==> src/rtl/tlk2711_reg_pkg.sv <==
// Shared constants and FSM state types for the TLK2711 register bus bridge.
// AXI response codes, register bus widths, write/read FSM encodings.
package tlk2711_reg_pkg;

  localparam int REG_AW = 16;
  localparam int REG_DW = 64;

  localparam logic [1:0] RESP_OKAY   = 2'b00;
  localparam logic [1:0] RESP_SLVERR = 2'b10;

  typedef enum logic [1:0] {
    W_IDLE,
    W_ISSUE,
    W_RESP
  } wr_state_t;

  typedef enum logic [1:0] {
    R_IDLE,
    R_WAIT,
    R_RESP
  } rd_state_t;

endpackage

==> src/rtl/axil_reg_bridge.sv <==
// AXI4-Lite slave to single-cycle reg_wen/reg_ren strobe bus; write strobe one cycle after AW+W, read data sampled RD_LATENCY after reg_ren.
// Each channel holds one transaction; AW/W/AR are refused until bready/rready completes the response.
module axil_reg_bridge
  import tlk2711_reg_pkg::*;
#(
  parameter int AXI_ADDR_WIDTH = 40,
  parameter int RD_LATENCY     = 1
) (
  input  logic                      clk,
  input  logic                      rst,
  input  logic [AXI_ADDR_WIDTH-1:0] s_axil_awaddr,
  input  logic                      s_axil_awvalid,
  output logic                      s_axil_awready,
  input  logic [REG_DW-1:0]         s_axil_wdata,
  input  logic [7:0]                s_axil_wstrb,
  input  logic                      s_axil_wvalid,
  output logic                      s_axil_wready,
  output logic [1:0]                s_axil_bresp,
  output logic                      s_axil_bvalid,
  input  logic                      s_axil_bready,
  input  logic [AXI_ADDR_WIDTH-1:0] s_axil_araddr,
  input  logic                      s_axil_arvalid,
  output logic                      s_axil_arready,
  output logic [REG_DW-1:0]         s_axil_rdata,
  output logic [1:0]                s_axil_rresp,
  output logic                      s_axil_rvalid,
  input  logic                      s_axil_rready,
  output logic                      o_reg_wen,
  output logic [REG_AW-1:0]         o_reg_waddr,
  output logic [REG_DW-1:0]         o_reg_wdata,
  output logic                      o_reg_ren,
  output logic [REG_AW-1:0]         o_reg_raddr,
  input  logic [REG_DW-1:0]         i_reg_rdata
);

  localparam logic [2:0] LP_RD_LAT = 3'(RD_LATENCY);

  wr_state_t           r_wstate, w_wstate_nxt;
  logic                r_aw_held, r_w_held, w_aw_held_nxt, w_w_held_nxt;
  logic                r_awready, r_wready, w_aw_hs, w_w_hs, w_wr_ok;
  logic [REG_AW-1:0]   r_awaddr;
  logic [REG_DW-1:0]   r_wdata;
  logic [7:0]          r_wstrb;
  logic [1:0]          r_bresp;

  rd_state_t           r_rstate, w_rstate_nxt;
  logic                r_arready, r_ren, r_rerr, w_ar_hs;
  logic [2:0]          r_cnt;
  logic [REG_AW-1:0]   r_raddr;
  logic [REG_DW-1:0]   r_rdata;
  logic [1:0]          r_rresp;

  logic                w_unused;
  assign w_unused = ^{s_axil_awaddr[AXI_ADDR_WIDTH-1:REG_AW], s_axil_araddr[AXI_ADDR_WIDTH-1:REG_AW]};

  always_comb begin
    w_aw_hs       = s_axil_awvalid && r_awready;
    w_w_hs        = s_axil_wvalid && r_wready;
    w_aw_held_nxt = r_aw_held || w_aw_hs;
    w_w_held_nxt  = r_w_held || w_w_hs;
    w_wstate_nxt  = r_wstate;
    case (r_wstate)
      W_IDLE: begin
        if (w_aw_held_nxt && w_w_held_nxt) begin
          w_wstate_nxt  = W_ISSUE;
          w_aw_held_nxt = 1'b0;
          w_w_held_nxt  = 1'b0;
        end
      end
      W_ISSUE: w_wstate_nxt = W_RESP;
      W_RESP:  if (s_axil_bready) w_wstate_nxt = W_IDLE;
      default: w_wstate_nxt = W_IDLE;
    endcase
    // Only full, 8-byte-aligned writes reach the register manager.
    w_wr_ok = (r_awaddr[2:0] == 3'd0) && (r_wstrb == 8'hFF);
  end

  always_ff @(posedge clk or posedge rst) begin
    if (rst) begin
      r_wstate  <= W_IDLE;
      r_aw_held <= 1'b0;
      r_w_held  <= 1'b0;
      r_awready <= 1'b0;
      r_wready  <= 1'b0;
      r_awaddr  <= '0;
      r_wdata   <= '0;
      r_wstrb   <= '0;
      r_bresp   <= RESP_OKAY;
    end else begin
      r_wstate  <= w_wstate_nxt;
      r_aw_held <= w_aw_held_nxt;
      r_w_held  <= w_w_held_nxt;
      r_awready <= (w_wstate_nxt == W_IDLE) && !w_aw_held_nxt;
      r_wready  <= (w_wstate_nxt == W_IDLE) && !w_w_held_nxt;
      if (w_aw_hs) r_awaddr <= s_axil_awaddr[REG_AW-1:0];
      if (w_w_hs) begin
        r_wdata <= s_axil_wdata;
        r_wstrb <= s_axil_wstrb;
      end
      if (r_wstate == W_ISSUE) r_bresp <= w_wr_ok ? RESP_OKAY : RESP_SLVERR;
    end
  end

  always_comb begin
    w_ar_hs      = s_axil_arvalid && r_arready;
    w_rstate_nxt = r_rstate;
    case (r_rstate)
      R_IDLE:  if (w_ar_hs) w_rstate_nxt = R_WAIT;
      R_WAIT:  if (r_cnt == 3'd0) w_rstate_nxt = R_RESP;
      R_RESP:  if (s_axil_rready) w_rstate_nxt = R_IDLE;
      default: w_rstate_nxt = R_IDLE;
    endcase
  end

  always_ff @(posedge clk or posedge rst) begin
    if (rst) begin
      r_rstate  <= R_IDLE;
      r_arready <= 1'b0;
      r_ren     <= 1'b0;
      r_rerr    <= 1'b0;
      r_cnt     <= '0;
      r_raddr   <= '0;
      r_rdata   <= '0;
      r_rresp   <= RESP_OKAY;
    end else begin
      r_rstate  <= w_rstate_nxt;
      r_arready <= (w_rstate_nxt == R_IDLE);
      r_ren     <= w_ar_hs && (s_axil_araddr[2:0] == 3'd0);
      if (w_ar_hs) begin
        r_raddr <= s_axil_araddr[REG_AW-1:0];
        r_rerr  <= (s_axil_araddr[2:0] != 3'd0);
        r_cnt   <= LP_RD_LAT;
      end else if ((r_rstate == R_WAIT) && (r_cnt != 3'd0)) begin
        r_cnt <= r_cnt - 3'd1;
      end
      // Misaligned reads keep the same latency but never expose register data.
      if ((r_rstate == R_WAIT) && (r_cnt == 3'd0)) begin
        r_rdata <= r_rerr ? '0 : i_reg_rdata;
        r_rresp <= r_rerr ? RESP_SLVERR : RESP_OKAY;
      end
    end
  end

  assign s_axil_awready = r_awready;
  assign s_axil_wready  = r_wready;
  assign s_axil_bvalid  = (r_wstate == W_RESP);
  assign s_axil_bresp   = r_bresp;
  assign o_reg_wen      = (r_wstate == W_ISSUE) && w_wr_ok;
  assign o_reg_waddr    = r_awaddr;
  assign o_reg_wdata    = r_wdata;

  assign s_axil_arready = r_arready;
  assign s_axil_rvalid  = (r_rstate == R_RESP);
  assign s_axil_rdata   = r_rdata;
  assign s_axil_rresp   = r_rresp;
  assign o_reg_ren      = r_ren;
  assign o_reg_raddr    = r_raddr;

endmodule

==> config.mk <==
export PLATFORM = asap7
export DESIGN_NAME = axil_reg_bridge
export DESIGN_NICKNAME = d
export VERILOG_FILES = /design/src/rtl/tlk2711_reg_pkg.sv /design/src/rtl/axil_reg_bridge.sv
export SDC_FILE = /design/constraint.sdc
export NUM_CORES = 1
export LEC_CHECK = 0
export BUFFER_PORTS_ARGS = -buffer_cell BUFx4_ASAP7_75t_R
export CORE_MARGIN = 1.2
export CORE_UTILIZATION = 35
export CORNER = WC
export DETAILED_ROUTE_END_ITERATION = 6
export PLACE_DENSITY_LB_ADDON = 0.1
export SYNTH_ARGS = -nofsm -noshare
export SYNTH_HDL_FRONTEND = slang
export SYNTH_SLANG_ARGS = --single-unit
==> constraint.sdc <==
# times in ps, capacitances in fF
create_clock -name clk -period 1260 [get_ports clk]
set_clock_uncertainty 20 [all_clocks]
set_input_delay 126 -clock clk [delete_from_list [all_inputs] [get_ports clk]]
set_output_delay 126 -clock clk [all_outputs]
set_load 1 [all_outputs]
Word-level counts from Yosys, hierarchy flattened
Cells that the tools add are included.
Word-level totals
  bits in registers: 186
  input bits: 223
  output and inout bits: 171
  logic and storage cells: 64
Cells by class
  add/sub/neg operators: 1
  equality and inequality tests: 5
  mux-type cells: 16
  reduce and logical (&&, ||, !) cells: 25
Operators with widths (count)
  $mux W64: 1
  $mux W2: 7
  $pmux W2 S3: 2
  $logic_and A1 B1 Y1: 11
  $logic_not A3 Y1: 3
  $eq A8 B8 Y1 const B: 1
  $logic_not A2 Y1: 4
  $mux W3: 2
  $reduce_bool A3 Y1: 2
  $eq A2 B1 Y1 const B: 2
  $eq A2 B2 Y1 const B: 2
  $mux W1: 4
  $sub A3 B1 Y3 const B: 1
  $logic_not A1 Y1: 2
  $logic_or A1 B1 Y1: 2
  $reduce_bool A2 Y1: 1

Logic depth before layout (Yosys ltp)
Gate-level depths: netlist (run 1).
  depth after elaboration: 7
  mapped depth: 6
  mapped depth without buffers: 3

Worst setup path after synthesis (run 1)
Ideal clock, no wire load.
  path kind: register to output
  start point: register r_wstate[0]
  end point: output o_reg_wen
  arrival: 237.7 ps
  required time: 1114.0 ps
  setup slack: 876.3 ps
  stages on the path, launching flop included: 4
  path buffers: 0
  path through: DFFASRHQNx1 -> INVx1 -> AND5x1 -> AND2x2
On the way
  cells in the longest elaborated chain, start to end: 2
RTL lines
  start, declared: RTL line axil_reg_bridge.sv:38  | wr_state_t r_wstate, w_wstate_nxt;
  start signal, assigned: RTL line axil_reg_bridge.sv:90  | r_wstate <= w_wstate_nxt;
  $eq A2 B1 Y1: RTL line axil_reg_bridge.sv:148  | assign o_reg_wen = (r_wstate == W_ISSUE) && w_wr_ok;
  $logic_and A1 B1 Y1: RTL line axil_reg_bridge.sv:148
  end, declared: RTL line axil_reg_bridge.sv:28  | output logic o_reg_wen,
No other way between the ends.

Worst setup path in the final report (run 1)
  start point: register r_rstate[0]
  end point: output s_axil_rvalid
On the way
  cells in the longest elaborated chain, start to end: 1
RTL lines
  start, declared: RTL line axil_reg_bridge.sv:46  | rd_state_t r_rstate, w_rstate_nxt;
  start signal, assigned: RTL line axil_reg_bridge.sv:126  | r_rstate <= w_rstate_nxt;
  $eq A2 B2 Y1: RTL line axil_reg_bridge.sv:153  | assign s_axil_rvalid = (r_rstate == R_RESP);
  end, declared: RTL line axil_reg_bridge.sv:26  | output logic s_axil_rvalid,
No other way between the ends.

==> run summary, run 1 <==
Core area: 363 um^2
M2 WL: 1310 um
Seq/Total Area, Yosys: 53.6%
Final #Nets: 1,598
P&R area growth vs syn: 34.9%
WL final: 3560 um
Setup tns final: 0 ps
Vias in the first global route: 9,218
CTS HTree Levels: 4
Remaining antenna violation count: 0
Crit path required time: 1114 ps
Initial Util: 35.8%
Status: completed
First drt pass iteration count: 3
Crit Path Max Fanout: 71
M3 Routed Length: 1550 um
Slew headroom: 15.0%
Pin count of the biggest net entering global routing: 75
Final HPWL DP: 2490 um
M3 GRT Util: 15.9%
Post-CTS sizing: 0
Skew-Pair Late Insertion Delay: 128 ps
M4 Track Usage GR: 4.97%
IO Port Bufs: 343
Post-route DRC: 0
Die H: 21.7 um
DP Area: 171 um^2
First-pass GRT wire length: 5420 um
Vias per std cell: 6.70
IO Count: 394
FF/Latch Area: 69.8 um^2
Worst vdd ir: 1.38 mV
Setup CP Type: flop to output pin
Clk buf depth: 2
Global route hottest layer: M2
Post-route cell area: 175 um^2
Crit end category: output pin
Crit path launch type: flop
Remaining Overflow, GRT: 0
Total CTS buffers: 17
Die X: 21.7 um
M2 Use GR: 19.9%
R2R setup slack: 706 ps
Clock-pin transition on the worst setup and hold timing paths: 28 ps
Share of cells above drive strength 1: 46.4%
Tmin final: 597 ps
Clk root buf: BUFx4
Syn avg cell area: 0.145 um^2
Post-Syn Area: 130 um^2
Netlist cell types: 29
Worst hold slack: 26.5 ps
GP Congestion: 0.550
CTS Hold Bufs: 0
Initial DRC Count: 247
Cells after synthesis: 897
Die area: 470 um^2
Vias: 10,232
Yosys warns: 1
Hold Fails Final Rpt: 0
Final Max Slew Viols: 0
Ant diodes: 0
Tot GR Track Use: 9.06%
Slew @ Worst Pin: 272 ps
Drt wl/cell: 2.33 um
Leak Pwr: 1790 nW
RSZ-0062 raised after global routing: no
Setup Buffers After CTS: 0
Maxcap violations: 0
Multi-input gate area: 44.3 um^2
Seq cells post-synth: 184
Worst Hold Class: primary input to flop
Power Dens Cells: 4300 nW/um^2
Fill cells: 1,925
Final setup viols: 0
F_max: 1670 MHz
Clock sinks: 184
Final period utilization: 47.4%
# rows: 70
DR WL M4: 451 um
WP data arrival: 451 ps
CTS tree: done
## metal layers
metal  share of wire (%)  vias to the layer above
M1                     -                     3718
M2                    37                     5598
M3                    43                      670
M4                    13                      232
M5                   7.2                        8
M6                     0                        6
M7                     0                        -
## report_power, final
group | switching [mW] | internal [mW] | total [mW]
clock | 0.0483 | 0.0562 | 0.105
sequential | 0.0274 | 0.243 | 0.270
combinational | 0.157 | 0.220 | 0.379
## sequential cells by signal, summed over array words and instances (netlist names)
name            flops
r_cnt               3
s_axil_bresp        1
s_axil_wready       1
s_axil_awready      1
r_aw_held           1
o_reg_raddr        16
o_reg_ren           1
r_rstate            2
s_axil_rresp        1
r_w_held            1
r_rerr              1
o_reg_waddr        16
o_reg_wdata        64
r_wstrb             8
s_axil_rdata       64
s_axil_arready      1
r_wstate            2
## cell usage in the layout (no fill, tap or decap), types with 2 or more instances in the layout
| cell | synthesis | routed |
|---|---|---|
| NAND2x1 | 4 | 4 |
| INVx4 | 0 | 3 |
| AND3x1 | 2 | 2 |
| BUFx8 | 0 | 4 |
| BUFx10 | 0 | 16 |
| INVx3 | 1 | 4 |
| DFFASRHQNx1 | 184 | 184 |
| BUFx5 | 0 | 3 |
| OR5x1 | 67 | 67 |
| BUFx2 | 55 | 11 |
| AND4x1 | 2 | 2 |
| INVx1 | 182 | 180 |
| INVx2 | 2 | 3 |
| OA211x2 | 2 | 2 |
| AND2x2 | 70 | 70 |
| OR3x1 | 110 | 110 |
| OAI21x1 | 3 | 3 |
| NOR2x1 | 2 | 2 |
| OA21x2 | 177 | 177 |
| TIELOx1 | 1 | 2 |
| TIEHIx1 | 1 | 184 |
| BUFx4 | 0 | 344 |
## synth_stat cells
master,count,area [um^2]
DFFASRHQNx1,184,69.8
INVx1,182,7.96
OA21x2,177,18.1
OR3x1,110,9.62
AND2x2,70,6.12
OR5x1,67,7.81
BUFx2,55,4.01
BUFx3,10,0.875
BUFx12f,7,1.84
BUFx6f,4,0.583
NAND2x1,4,0.350
BUFx4f,3,0.350
OAI21x1,3,0.350
AND3x1,2,0.175
AND4x1,2,0.204
INVx2,2,0.117
NOR2x1,2,0.175
OA211x2,2,0.233
AND5x1,1,0.117
AND5x2,1,0.292
AO31x2,1,0.233
AOI21x1,1,0.117
AOI22x1,1,0.146
INVx3,1,0.0729
INVx6,1,0.117
NAND2x2,1,0.146
OR4x1,1,0.102
TIEHIx1,1,0.0437
TIELOx1,1,0.0437
## kinds of logic (layout without fill, tap and decap cells)
| group | count (synthesis) | after routing | synth area share [%] |
|---|---|---|---|
| other | 2 | 186 | 0.0673 |
| and+or+nand+nor | 261 | 261 | 19.3 |
| buffers and inverters | 265 | 571 | 12.2 |
| AOI/OAI and AO/OA | 185 | 185 | 14.7 |
| DFF | 184 | 184 | 53.6 |
## stage by stage
stage	power, mW	setup slack, ps	util [%]	instances
after floorplan	0.524	228	-	1081
after global placement	0.654	692	46.9	1496
after detailed placement	0.655	694	46.9	1496
after CTS	0.760	662	48.3	1527
after global routing	0.786	642	48.3	1527
final	0.754	663	48.3	1527
## final timing paths
kind,start,depth (start not counted),endpoint
max,r_rstate[0],3,s_axil_rvalid
min,s_axil_araddr[0],3,o_reg_ren
max reg2reg,r_rstate[0],4,s_axil_rdata[20]
min reg2reg,s_axil_bresp[1],1,s_axil_bresp[1]
max in group asynchronous,rst,3,r_w_held
min in group asynchronous,rst,2,o_reg_wdata[55]
## critical path, stage by stage, from the launching register on
cell and delay [ps]:
DFFASRHQNx1 119, BUFx5 94, AND2x2 57, BUFx4 40
## final cells by class
cell class              count  share of cell area (%)
flip-flops and latches    184                    39.8
repair buffers            354                    20.5
clock buffers              25                    2.49
multi-input cells         446                    25.2
inverters                 186                    4.75
tie cells                 186                    4.64
well taps                 140                    2.33
clock inverters             6                   0.283
(Power assumes the default switching activity.)
==> inputs of run 2 (changes only) <==
==> constraint.sdc (replaced) <==
# times in ps, capacitances in fF
create_clock -name clk -period 550 [get_ports clk]
set_clock_uncertainty 20 [all_clocks]
set_input_delay 55 -clock clk [delete_from_list [all_inputs] [get_ports clk]]
set_output_delay 55 -clock clk [all_outputs]
set_load 1 [all_outputs]
==> run summary, run 2 (synthesized netlist as in run 1, its figures left out) <==
Tot GR Track Use: 9.05% (was 9.06%)
Die area: 470 um^2 (unchanged)
First drt pass iteration count: 4 (was 3)
Status: completed (unchanged)
RSZ-0062 raised after global routing: no (unchanged)
Crit path launch type: flop (unchanged)
Setup Buffers After CTS: 0 (unchanged)
Worst Hold Class: primary input to asynchronous set/reset pin (was primary input to flop)
DR WL M4: 396 um (was 451 um)
Psw: 0.544 mW (was 0.233 mW)
Crit path from: r_rstate[1] (was r_rstate[0])
Fin cells: 1,680 (was 1,527)
Total CTS buffers: 17 (unchanged)
RR Startpoint: r_rstate[1] (was r_rstate[0])
Tmin final: 524 ps
WP data arrival: 449 ps (was 451 ps)
Core area: 363 um^2 (unchanged)
DP Area: 172 um^2 (was 171 um^2)
Slew headroom: 14.7% (was 15.0%)
Fill cells: 1,893 (was 1,925)
Die X: 21.7 um (unchanged)
IO Count: 394 (unchanged)
Skew-Pair Late Insertion Delay: 127 ps (was 128 ps)
Vias: 10,724 (was 10,232)
Share of cells above drive strength 1: 51.7% (was 46.4%)
F_max: 1910 MHz
Clk root buf: BUFx4 (unchanged)
P_int: 1.22 mW (was 0.519 mW)
Final period utilization: 95.3%
Remaining Overflow, GRT: 0 (unchanged)
Vias in the first global route: 9,708 (was 9,218)
Final setup viols: 0 (unchanged)
Clock power share: 14.5% (was 13.9%)
Seq pwr share: 34.5% (was 35.9%)
Final #Nets: 1,750 (was 1,598)
Post-route DRC: 0 (unchanged)
Hold Fails Final Rpt: 0 (unchanged)
Crit Path Max Fanout: 70 (was 71)
Placed cell count: 1,505 (was 1,496)
GP Congestion: 0.560 (was 0.550)
Clock sinks: 184 (unchanged)
Crit path required time: 475 ps (was 1114 ps)
Maxcap violations: 0 (unchanged)
Leak Pwr: 1970 nW (was 1790 nW)
Die H: 21.7 um (unchanged)
Worst-path cell chain: INVx6 -> AND2x2 -> BUFx4 (was BUFx5 -> AND2x2 -> BUFx4)
Most frequent cells in the layout: BUFx4 (344), DFFASRHQNx1 (184), TIEHIx1 (184) (unchanged)
Crit end category: output pin (unchanged)
Clk buf depth: 2 (unchanged)
Power Dens Cells: 9390 nW/um^2 (was 4300 nW/um^2)
M3 Routed Length: 1630 um (was 1550 um)
First-pass GRT wire length: 5450 um (was 5420 um)
Remaining antenna violation count: 0 (unchanged)
Ant diodes: 0 (unchanged)
Slew @ Worst Pin: 273 ps (was 272 ps)
Final HPWL DP: 2510 um (was 2490 um)
Final Max Slew Viols: 0 (unchanged)
P&R area growth vs syn: 44.2% (was 34.9%)
Clock-pin transition on the worst setup and hold timing paths: 27 ps (was 28 ps)
# rows: 70 (unchanged)
Pin count of the biggest net entering global routing: 84 (was 75)
Initial DRC Count: 225 (was 247)
Initial Util: 35.8% (unchanged)
Crit-path slowest cell: DFFASRHQNx1 (unchanged)
Post-route cell area: 188 um^2 (was 175 um^2)
Setup CP Type: flop to output pin (unchanged)
Vias per std cell: 6.38 (was 6.70)
Worst reg-to-reg path cell count: 3 (was 4)
Max incr delay on CP: 138 ps (was 119 ps)
M2 WL: 1360 um (was 1310 um)
IO Port Bufs: 343 (unchanged)
Switching share of power: 30.9% (about the same)
Combinational power share: 51.0% (was 50.3%)
Drt wl/cell: 2.14 um (was 2.33 um)
Worst vdd ir: 2.50 mV (was 1.38 mV)
CTS HTree Levels: 4 (unchanged)
CTS tree: done (unchanged)
Setup tns final: 0 ps (unchanged)
Commonest non-fill, non-tap cell in the layout: BUFx4 (unchanged)
WL final: 3600 um (was 3560 um)
## run 2: cell count changes in the layout (fill, tap and decap cells not counted)
cell	change
BUFx2	+135
BUFx3	+6
BUFx6f	+5
BUFx10	+3
BUFx5	+3
INVx6	+3
BUFx8	-1
INVx3	-1
## run 2: worst paths after layout
check,end,slack [ps]
max in group asynchronous,o_reg_wdata[35],312
hold / removal,o_reg_waddr[9],2
setup / recovery,s_axil_rvalid,26
min in group clk,o_reg_wdata[40],8
setup reg to reg,s_axil_rdata[27],98
hold reg to reg,s_axil_bresp[1],64
## run 2: power groups by stage
stage | clock [mW] | combinational (mW) | sequential, mW
after global routing | 0.271 | 0.948 | 0.615
after global placement | 0 | 0.888 | 0.614
after floorplan | 0 | 0.586 | 0.610
after detailed placement | 0 | 0.890 | 0.615
final | 0.255 | 0.899 | 0.608
after CTS | 0.260 | 0.906 | 0.608
## run 2: routing by layer
metal	share of wire, %	track usage (%)	vias up
M5	5.8	3.79	4
M2	38	20.5	5829
M1	-	-	4023
M7	0	0	-
M3	45	16.4	651
M4	11	4.10	213
M6	0	0	4
## run 2: layout make-up
| cell class | count | area, um^2 | share of cell area [%] |
|---|---|---|---|
| tap | 140 | 4.08 | 2.18 |
| clock buffer | 24 | 4.58 | 2.44 |
| timing repair buffer | 506 | 47.6 | 25.4 |
| sequential | 184 | 69.8 | 37.2 |
| clock inverter | 8 | 0.700 | 0.373 |
| multi-input combinational | 446 | 44.3 | 23.6 |
| inverter | 186 | 8.40 | 4.48 |
| tie | 186 | 8.14 | 4.34 |
## run 2: repair_timing
action                                  4_1_cts  5_1_grt
gates cloned                                  0        0
resized for setup                             3        4
endpoints found under the hold margin       190       24
endpoints found under the setup margin        1        1
hold buffers                                119       24
## run 2: worst max-delay path: cells and delay by family, from the launching register on
| kind | cells | cell delay, ps |
|---|---|---|
| buffers and inverters | 2 | 121 |
| flip-flops | 1 | 138 |
| AND/OR/NAND/NOR | 1 | 59 |
## run 2: metrics by stage
stage          utilization, %  total power [mW]  setup WS, ps  hold WS (ps)
2_1_floorplan               -              1.20          46.0          52.7
3_3_place_gp             47.3              1.50           113          64.6
3_5_place_dp             47.3              1.50           113          65.5
4_1_cts                  51.1              1.77         0.977         0.124
5_1_grt                  51.6              1.83          3.34        0.0167
6_report                 51.6              1.76          26.0          1.92
==> inputs of run 3 (changes only) <==
==> constraint.sdc (replaced) <==
# times in ps, capacitances in fF
create_clock -name clk -period 675 [get_ports clk]
set_clock_uncertainty 20 [all_clocks]
set_input_delay 67.5 -clock clk [delete_from_list [all_inputs] [get_ports clk]]
set_output_delay 67.5 -clock clk [all_outputs]
set_load 1 [all_outputs]
==> run summary, run 3 (synthesized netlist as in run 1, its figures left out) <==
Status: completed (unchanged)
Fin cells: 1,641 (was 1,680)
WL final: 3600 um (unchanged)
P&R area growth vs syn: 41.9% (was 44.2%)
Crit Path Max Fanout: 70 (unchanged)
Setup CP Type: flop to output pin (unchanged)
Crit path launch type: flop (unchanged)
Placed cell count: 1,497 (was 1,505)
CTS tree: done (unchanged)
Clk buf depth: 2 (unchanged)
Remaining Overflow, GRT: 0 (unchanged)
Commonest non-fill, non-tap cell in the layout: BUFx4 (unchanged)
DR WL M4: 415 um (was 396 um)
Slew headroom: 9.75% (was 14.7%)
Drt wl/cell: 2.19 um (was 2.14 um)
Post-CTS sizing: 0 (was 3)
Pin count of the biggest net entering global routing: 85 (was 84)
WP data arrival: 493 ps (was 449 ps)
Tmin final: 581 ps
Power Dens Cells: 7760 nW/um^2 (was 9390 nW/um^2)
DP Area: 171 um^2 (was 172 um^2)
Most frequent cells in the layout: BUFx4 (344), DFFASRHQNx1 (184), TIEHIx1 (184) (unchanged)
Die area: 470 um^2 (unchanged)
Initial Util: 35.8% (unchanged)
M3 Routed Length: 1640 um (was 1630 um)
Clk root buf: BUFx4 (unchanged)
First-pass GRT wire length: 5500 um (was 5450 um)
First drt pass iteration count: 4 (unchanged)
GP Congestion: 0.551 (was 0.560)
CTS HTree Levels: 4 (unchanged)
Final #Nets: 1,712 (was 1,750)
Setup Buffers After CTS: 0 (unchanged)
Vias: 10,666 (was 10,724)
Initial DRC Count: 181 (was 225)
Crit path required time: 588 ps (was 475 ps)
IO Port Bufs: 343 (unchanged)
Total CTS buffers: 17 (unchanged)
Hold Fails Final Rpt: 0 (unchanged)
Worst hold slack: 16.2 ps (was 1.92 ps)
Maxcap violations: 0 (unchanged)
Clock-pin transition on the worst setup and hold timing paths: 25 ps (was 27 ps)
Leak Pwr: 1930 nW (was 1970 nW)
Die X: 21.7 um (unchanged)
Final HPWL DP: 2450 um (was 2510 um)
Skew-Pair Late Insertion Delay: 127 ps (about the same)
RSZ-0062 raised after global routing: no (unchanged)
Post-route DRC: 0 (unchanged)
Fill cells: 1,965 (was 1,893)
Tot GR Track Use: 9.16% (was 9.05%)
M2 WL: 1330 um (was 1360 um)
Crit end category: output pin (unchanged)
Slew @ Worst Pin: 289 ps (was 273 ps)
Setup tns final: 0 ps (unchanged)
Worst vdd ir: 2.15 mV (was 2.50 mV)
Vias in the first global route: 9,689 (was 9,708)
CTS Hold Bufs: 112 (was 119)
F_max: 1720 MHz
Ant diodes: 0 (unchanged)
# rows: 70 (unchanged)
Final Max Slew Viols: 0 (unchanged)
Die H: 21.7 um (unchanged)
Share of cells above drive strength 1: 50.4% (was 51.7%)
Final period utilization: 86.0%
Worst Hold Class: primary input to flop (was primary input to asynchronous set/reset pin)
Remaining antenna violation count: 0 (unchanged)
Vias per std cell: 6.50 (was 6.38)
Post-route cell area: 185 um^2 (was 188 um^2)
Core area: 363 um^2 (unchanged)
Clock sinks: 184 (unchanged)
Final setup viols: 0 (unchanged)
IO Count: 394 (unchanged)
run 3: cell types whose count changed in the layout (fill, tap and decap cells not counted), sizes merged:
cell	previous run	this run
BUF	530	495
INV	194	190
run 3: metrics by stage:
stage                     power, mW  setup slack [ps]  utilization (%)
final                          1.43              94.4             50.8
after detailed placement       1.22               190             47.0
after floorplan               0.975               158                -
after global routing           1.49              66.5             50.8
after CTS                      1.45              89.3             50.8
after global placement         1.22               191             47.0
run 3: where the power goes:
part / total, mW / switching, mW / internal, mW
sequential: 0.496 / 0.0425 / 0.453
combinational: 0.726 / 0.305 / 0.420
clock: 0.211 / 0.0889 / 0.122
total: 1.43 / 0.436 / 0.994
run 3: final timing paths:
check                                start               end  slack [ps]  depth (start not counted)
max reg2reg                  s_axil_wready   o_reg_wdata[11]         174                          4
min reg2reg                s_axil_bresp[1]   s_axil_bresp[1]          64                          1
max in group asynchronous              rst  s_axil_rdata[25]         403                          5
min in group asynchronous              rst   o_reg_wdata[53]          27                          4
min                          s_axil_bready       r_wstate[1]          16                          5
max                            r_rstate[1]     s_axil_rvalid          94                          3
run 3: critical path, stage by stage (launching register included):
cell and delay (ps):
DFFASRHQNx1 131, INVx3 133, AND2x2 60, BUFx4 36
run 3: layout make-up:
cell class / count / area [um^2] / share of cell area, %
Inverter: 186 / 8.35 / 4.53
Timing Repair Buffer: 468 / 44.6 / 24.1
Sequential cell: 184 / 69.8 / 37.8
Tie cell: 186 / 8.14 / 4.41
Clock buffer: 27 / 5.06 / 2.74
Tap cell: 140 / 4.08 / 2.21
Clock inverter: 4 / 0.306 / 0.166
Multi-Input combinational cell: 446 / 44.3 / 24.0
run 3: routing by layer:
metal | GRT usage (%) | share of wire [%]
M5 | 3.78 | 5.9
M3 | 16.7 | 46
M6 | 0 | 0
M2 | 20.3 | 37
M7 | 0 | 0
M4 | 4.50 | 12
